<file path="config.mk">
export PLATFORM = asap7
export DESIGN_NAME = esn_sequencer
export DESIGN_NICKNAME = d
export VERILOG_FILES = /design/src/rtl/esn_sequencer.sv
export SDC_FILE = /design/constraint.sdc
export NUM_CORES = 1
export LEC_CHECK = 0
export BUFFER_PORTS_ARGS = -buffer_cell BUFx2_ASAP7_75t_R
export CAP_MARGIN = 20
export CORE_MARGIN = 1
export CORE_UTILIZATION = 44
export CORNER = TC
export CTS_CLUSTER_SIZE = 16
export DETAILED_ROUTE_END_ITERATION = 12
export PLACE_DENSITY = 0.67
export REMOVE_ABC_BUFFERS = 1
export SYNTH_ARGS = -nofsm -noshare
export SYNTH_HDL_FRONTEND = slang
export SYNTH_SLANG_ARGS = --single-unit
</file>
<file path="constraint.sdc">
# times in ps, capacitances in fF
create_clock -name iClk -period 420 [get_ports iClk]
set_clock_uncertainty 15 [all_clocks]
set_input_delay 84 -clock iClk [delete_from_list [all_inputs] [get_ports iClk]]
set_output_delay 84 -clock iClk [all_outputs]
set_load 1 [all_outputs]
</file>
<file path="src/rtl/esn_sequencer.sv">
// Run sequencer for the integer echo state network: steps NUM_STAGES reservoir layers, then the readout, for N time steps per run.
// Outputs are registered; each phase waits on its unit's ready, with abort and a per-phase watchdog.
module esn_sequencer #(
  parameter int NUM_STAGES = 2,
  parameter int STEP_W     = 16,
  parameter int TIMEOUT_W  = 8,
  parameter int TIMEOUT_EN = 1,
  localparam int SW        = (NUM_STAGES > 1) ? $clog2(NUM_STAGES) : 1
) (
  input  logic                  iClk,
  input  logic                  iRst_n,
  input  logic                  iStart,
  input  logic                  iAbort,
  input  logic [STEP_W-1:0]     iNumSteps,
  input  logic [NUM_STAGES-1:0] iResRdy,
  input  logic                  iIntRdy,
  output logic [NUM_STAGES-1:0] oEnReserv,
  output logic                  oEnInterpreter,
  output logic [SW-1:0]         oStage,
  output logic [STEP_W-1:0]     oStep,
  output logic                  oBusy,
  output logic                  oDone,
  output logic                  oTimeout
);

  typedef enum logic [2:0] {
    S_IDLE   = 3'd0,
    S_RES    = 3'd1,
    S_INTERP = 3'd2,
    S_DONE   = 3'd3,
    S_ERR    = 3'd4
  } state_t;

  localparam logic [SW-1:0]        LAST_STAGE = SW'(NUM_STAGES - 1);
  // Last watchdog value before expiry: the phase has then waited 2^TIMEOUT_W-1 cycles.
  localparam logic [TIMEOUT_W-1:0] WD_LAST    = {{(TIMEOUT_W-1){1'b1}}, 1'b0};

  state_t                  state_q, state_d;
  logic [SW-1:0]           stage_q, stage_d;
  logic [STEP_W-1:0]       step_q, step_d;
  logic [STEP_W-1:0]       num_q, num_d;
  logic [TIMEOUT_W-1:0]    wd_q, wd_d;
  logic [NUM_STAGES-1:0]   en_res_q, en_res_d;
  logic                    en_int_q, en_int_d;
  logic                    busy_q, busy_d;
  logic                    done_q, done_d;
  logic                    timeout_q, timeout_d;
  logic                    res_rdy;
  logic                    expire;

  assign res_rdy = iResRdy[stage_q];
  assign expire  = (TIMEOUT_EN != 0) && (wd_q == WD_LAST);

  always_ff @(posedge iClk or negedge iRst_n) begin
    if (!iRst_n) begin
      state_q   <= S_IDLE;
      stage_q   <= '0;
      step_q    <= '0;
      num_q     <= '0;
      wd_q      <= '0;
      en_res_q  <= '0;
      en_int_q  <= 1'b0;
      busy_q    <= 1'b0;
      done_q    <= 1'b0;
      timeout_q <= 1'b0;
    end else begin
      state_q   <= state_d;
      stage_q   <= stage_d;
      step_q    <= step_d;
      num_q     <= num_d;
      wd_q      <= wd_d;
      en_res_q  <= en_res_d;
      en_int_q  <= en_int_d;
      busy_q    <= busy_d;
      done_q    <= done_d;
      timeout_q <= timeout_d;
    end
  end

  always_comb begin
    state_d   = state_q;
    stage_d   = stage_q;
    step_d    = step_q;
    num_d     = num_q;
    wd_d      = wd_q;
    timeout_d = timeout_q;
    case (state_q)
      S_IDLE, S_ERR: begin
        if (iStart) begin
          num_d     = iNumSteps;
          timeout_d = 1'b0;
          stage_d   = '0;
          step_d    = '0;
          wd_d      = '0;
          state_d   = (iNumSteps == '0) ? S_DONE : S_RES;
        end
      end
      S_RES: begin
        if (iAbort) begin
          state_d = S_IDLE;
        end else if (res_rdy) begin
          wd_d = '0;
          if (stage_q == LAST_STAGE) state_d = S_INTERP;
          else                       stage_d = stage_q + SW'(1);
        end else if (expire) begin
          state_d   = S_ERR;
          timeout_d = 1'b1;
        end else begin
          wd_d = wd_q + TIMEOUT_W'(1);
        end
      end
      S_INTERP: begin
        if (iAbort) begin
          state_d = S_IDLE;
        end else if (iIntRdy) begin
          wd_d = '0;
          if (step_q + STEP_W'(1) == num_q) begin
            state_d = S_DONE;
          end else begin
            state_d = S_RES;
            stage_d = '0;
            step_d  = step_q + STEP_W'(1);
          end
        end else if (expire) begin
          state_d   = S_ERR;
          timeout_d = 1'b1;
        end else begin
          wd_d = wd_q + TIMEOUT_W'(1);
        end
      end
      S_DONE:  state_d = S_IDLE;
      default: state_d = S_IDLE;
    endcase

    // Output registers are loaded from the next state so every output is a flop.
    en_res_d = (state_d == S_RES) ? (NUM_STAGES'(1) << stage_d) : '0;
    en_int_d = (state_d == S_INTERP);
    busy_d   = (state_d == S_RES) || (state_d == S_INTERP);
    done_d   = (state_d == S_DONE);
  end

  assign oEnReserv      = en_res_q;
  assign oEnInterpreter = en_int_q;
  assign oStage         = stage_q;
  assign oStep          = step_q;
  assign oBusy          = busy_q;
  assign oDone          = done_q;
  assign oTimeout       = timeout_q;

endmodule

</file>
==> flow_summary_export.csv <==
group,metric,value,unit
logic_synthesis,synth-seq-cells,50,
drt,wl,1040,µm
logic_synthesis,yosys_warnings,1,
clocking,htree_levels,2,
floorplan,core,106,µm²
finish,finalCoreUtilization,54.9,%
floorplan,dieArea,154,µm²
drt,vias,3646,
finish,multiInputGateArea,26.2,µm²
floorplan,start_util,45.0,%
run_status,status,"finished, violations left",
power_and_ir_drop,internal_power,0.267,mW
placed_design,portBuffers,45,
critical_path,slowest_delay,71,ps
drt,dr_wl_m4,87,µm
power_and_ir_drop,p_comb_share,44.4,%
finish,stdcell_area,58.5,µm²
sta,max_slew.worst_pin.slew,230,ps
logic_synthesis,yosys-top-cells-count,"DFFASRHQNx1 (50), INVx1 (40), AO21x1 (35)",
drt,wl_per_cell,1.90,µm
drt,vias_per_cell,6.67,
power_and_ir_drop,p_sw_share,38.5,%
logic_synthesis,yosys.area_share.simple,28.1,%
logic_synthesis,synth-compound-area-share,17.1,%
drt,route.m3.wl,536,µm
logic_synthesis,synth_comb_area_leader,"simple AND/OR/NAND/NOR gates",
power_and_ir_drop,seq_power_share,37.8,%
clocking,root_buffer,"BUFx2",
logic_synthesis,yosysTopAreaCell,"DFFASRHQNx1",
global_route,grt_pass1_wl,1660,µm
clocking,cts_tree,"done",
logic_synthesis,synth_top_area_share,39.6,%
power_and_ir_drop,pwr-share-clk,17.8,%
finish,num-fill-cells,611,
clocking,clk_latency,62,ps
logic_synthesis,synth_ff_type,"DFFASRHQNx1",
run_status,violations,"setup timing",
global_route,track_usage,8.47,%
placed_design,placed_cell_area,56.7,µm²
critical_path,crit_arrival,474,ps
critical_path,r2r-end,"oEnReserv[0]",
critical_path,cp_max_fo,7,
sta,clock.fmax,2320,MHz
clocking,cts_buffers,5,
global_route,overflow,0,
clocking,path_clk_slew,50,ps
sta,setup_viol,12,
finish,diodes,0,
logic_synthesis,avgSynthCellArea,0.137,µm²
global_route,grt_pass1_vias,3515,
power_and_ir_drop,p_leak,45.6,nW
sta,setup_slack,-11.7,ps
drt,drtPass1Iterations,4,
sta,rsz0062_at_grt,"yes",
drt,wl_m2,383,µm
worst_hold_path,worstHoldStart,"iNumSteps[0]",
power_and_ir_drop,p_sw,0.167,mW
placed_design,pre_cts_slack,-8.46,ps
logic_synthesis,ys_seq_area_share,39.6,%
power_and_ir_drop,peakVddDrop,0.00232,V
clocking,cts_hold_buf,0,
worst_hold_path,hold_class,"in -> reg",
critical_path,r2r_cells,9,
critical_path,slowest_stage,"DFFASRHQNx1",
finish,regArea,19.0,µm²
global_route,grt_max_degree,51,
logic_synthesis,yosys.cell_types.count,32,
placed_design,place_congestion,0.575,
worst_hold_path,holdPathEnd,"num_q[0]",
logic_synthesis,yosysMostFrequentCell,"DFFASRHQNx1",
critical_path,r2r_slack,-12,ps
floorplan,die_width,12.4,µm
critical_path,cp-start-kind,"register",
placed_design,place_hpwl,808,µm
drt,routed.top_layer,"M5",
floorplan,core.rowCount,38,
drt,drcViolationCount,0,
logic_synthesis,synthCells,349,
drt,antenna_left,0,
clocking,clock-sinks,50,
sta,relSlewSlack,28.1,%
logic_synthesis,synthXorXnorAreaFrac,9.14,%
finish,drive_gt1_share,34.6,%
floorplan,ios,46,
worst_hold_path,holdPathStages,2,
critical_path,setup.worst_path.start,"oStep[2]",
logic_synthesis,syn_area,47.8,µm²
drt,drt_iter0_drc,84,
sta,fin_crit,432,ps
critical_path,cp-end-kind,"register",
clocking,clockBufferDepth,2,
power_and_ir_drop,power.density,7430,nW/µm²
sta,hold_ws,20.2,ps
finish,syn2layout_area_growth,22.2,%
logic_synthesis,synthTopCellsByArea,"DFFASRHQNx1 (40%), AO21x1 (6.4%), NOR2x1 (4.8%)",
logic_synthesis,async_flop_share,100,%
critical_path,criticalPathCategory,"reg -> reg",
flow_run,maxCapViolations,0,
sta,min_period_over_period,103,%
critical_path,worstPathRequired,463,ps
sta,hold_viol,0,
critical_path,crit_top_cell,"OA211x2",
floorplan,die_y,12.4,µm
sta,slew_violations,0,
finish,nets,493,
critical_path,r2r_start,"oStep[2]",
critical_path,cp_cell_sequence,"OR4x2, BUFx6f, OR3x1, AO21x1, AO211x2, OR5x2, OA21x2, OA211x2, OA211x2",
logic_synthesis,yosys.area_share.adder,0,%
[critical path, delay by kind of cell, from the launching register on]
family,cells,cell delay (ps)
simple gates,3,149
buf+inv,1,25
flops,1,71
compound gates,5,166
[repair_timing]
| action | in CTS | in global routing |
|---|---|---|
| setup buffers | 5 | 1 |
| setup endpoints to repair | 17 | 19 |
| gates resized for setup | 7 | 4 |
| pin swaps | 12 | 9 |
| endpoints found under the hold margin | 0 | 0 |
[registers in the layout, summed over array words and instances, names as in the netlist, 2 cells and up]
name	cells
num_q	16
oEnReserv	2
oStep	16
state_q	3
wd_q	8
[power by group through the flow]
| stage | clock network [mW] | logic (mW) | registers, mW |
|---|---|---|---|
| 2_1_floorplan | 0 | 0.150 | 0.165 |
| 3_3_place_gp | 0 | 0.185 | 0.168 |
| 3_5_place_dp | 0 | 0.186 | 0.168 |
| 4_1_cts | 0.0780 | 0.190 | 0.164 |
| 5_1_grt | 0.0826 | 0.202 | 0.166 |
| 6_report | 0.0772 | 0.193 | 0.164 |
[layer usage]
layer | global-route usage, % | up-vias
M1 | - | 1394
M2 | 18.9 | 1983
M3 | 18.0 | 226
M4 | 1.95 | 43
M5 | 2.40 | 0
M6 | 0 | 0
M7 | 0 | -
[layout make-up]
class                      instances  share of cell area (%)
inverter                          40                    2.99
clock buffer                       7                    1.22
sequential                        50                    32.4
tap                               76                    3.79
multi-input combinational        246                    44.8
tie                               50                    3.74
clock inverter                     1                   0.175
timing repair buffer              77                    10.8
[how the worst max path moves through the flow]
stage	depth (start not counted)	slack, ps	endpoint
after floorplan	8	-41	oEnReserv[0]
after global placement	10	-6	oStep[11]
after detailed placement	10	-8	oStep[11]
after CTS	9	-7	oEnReserv[0]
after global routing	9	-17	oEnReserv[0]
final	9	-12	oEnReserv[0]
[logic make-up after synthesis]
group / Yosys count
other cells: 1
simple gates: 143
xor+xnor: 27
flops: 50
compound gates: 76
buf+inv: 52
[cells in the final DEF (no fill, tap or decap), types with 3 or more instances in the layout]
master	synthesis	layout
OA21x2	10	10
AOI21x1	6	6
TIEHIx1	1	50
AND4x1	4	4
AO32x1	5	5
OAI21x1	5	5
XNOR2x2	13	13
OR5x1	4	4
AND3x1	12	12
AND2x2	17	17
OR4x1	19	18
NAND2x1	19	19
BUFx3	0	28
XNOR2x1	3	3
OA211x2	7	7
BUFx6f	3	4
AO21x1	35	35
BUFx2	9	50
INVx1	40	40
NAND3x1	4	4
AO221x1	3	3
XOR2x2	11	11
NOR2x1	26	24
OR2x2	12	11
DFFASRHQNx1	50	50
OR3x1	22	22
[metrics by stage]
stage | power, mW | std cells | TNS (ps)
final | 0.434 | 547 | -85.1
after CTS | 0.432 | 546 | -36.4
after global routing | 0.450 | 547 | -177
after detailed placement | 0.354 | 533 | -46.6
after global placement | 0.353 | 533 | -23.9
after floorplan | 0.315 | 386 | -393
(Power assumes the default switching activity.)
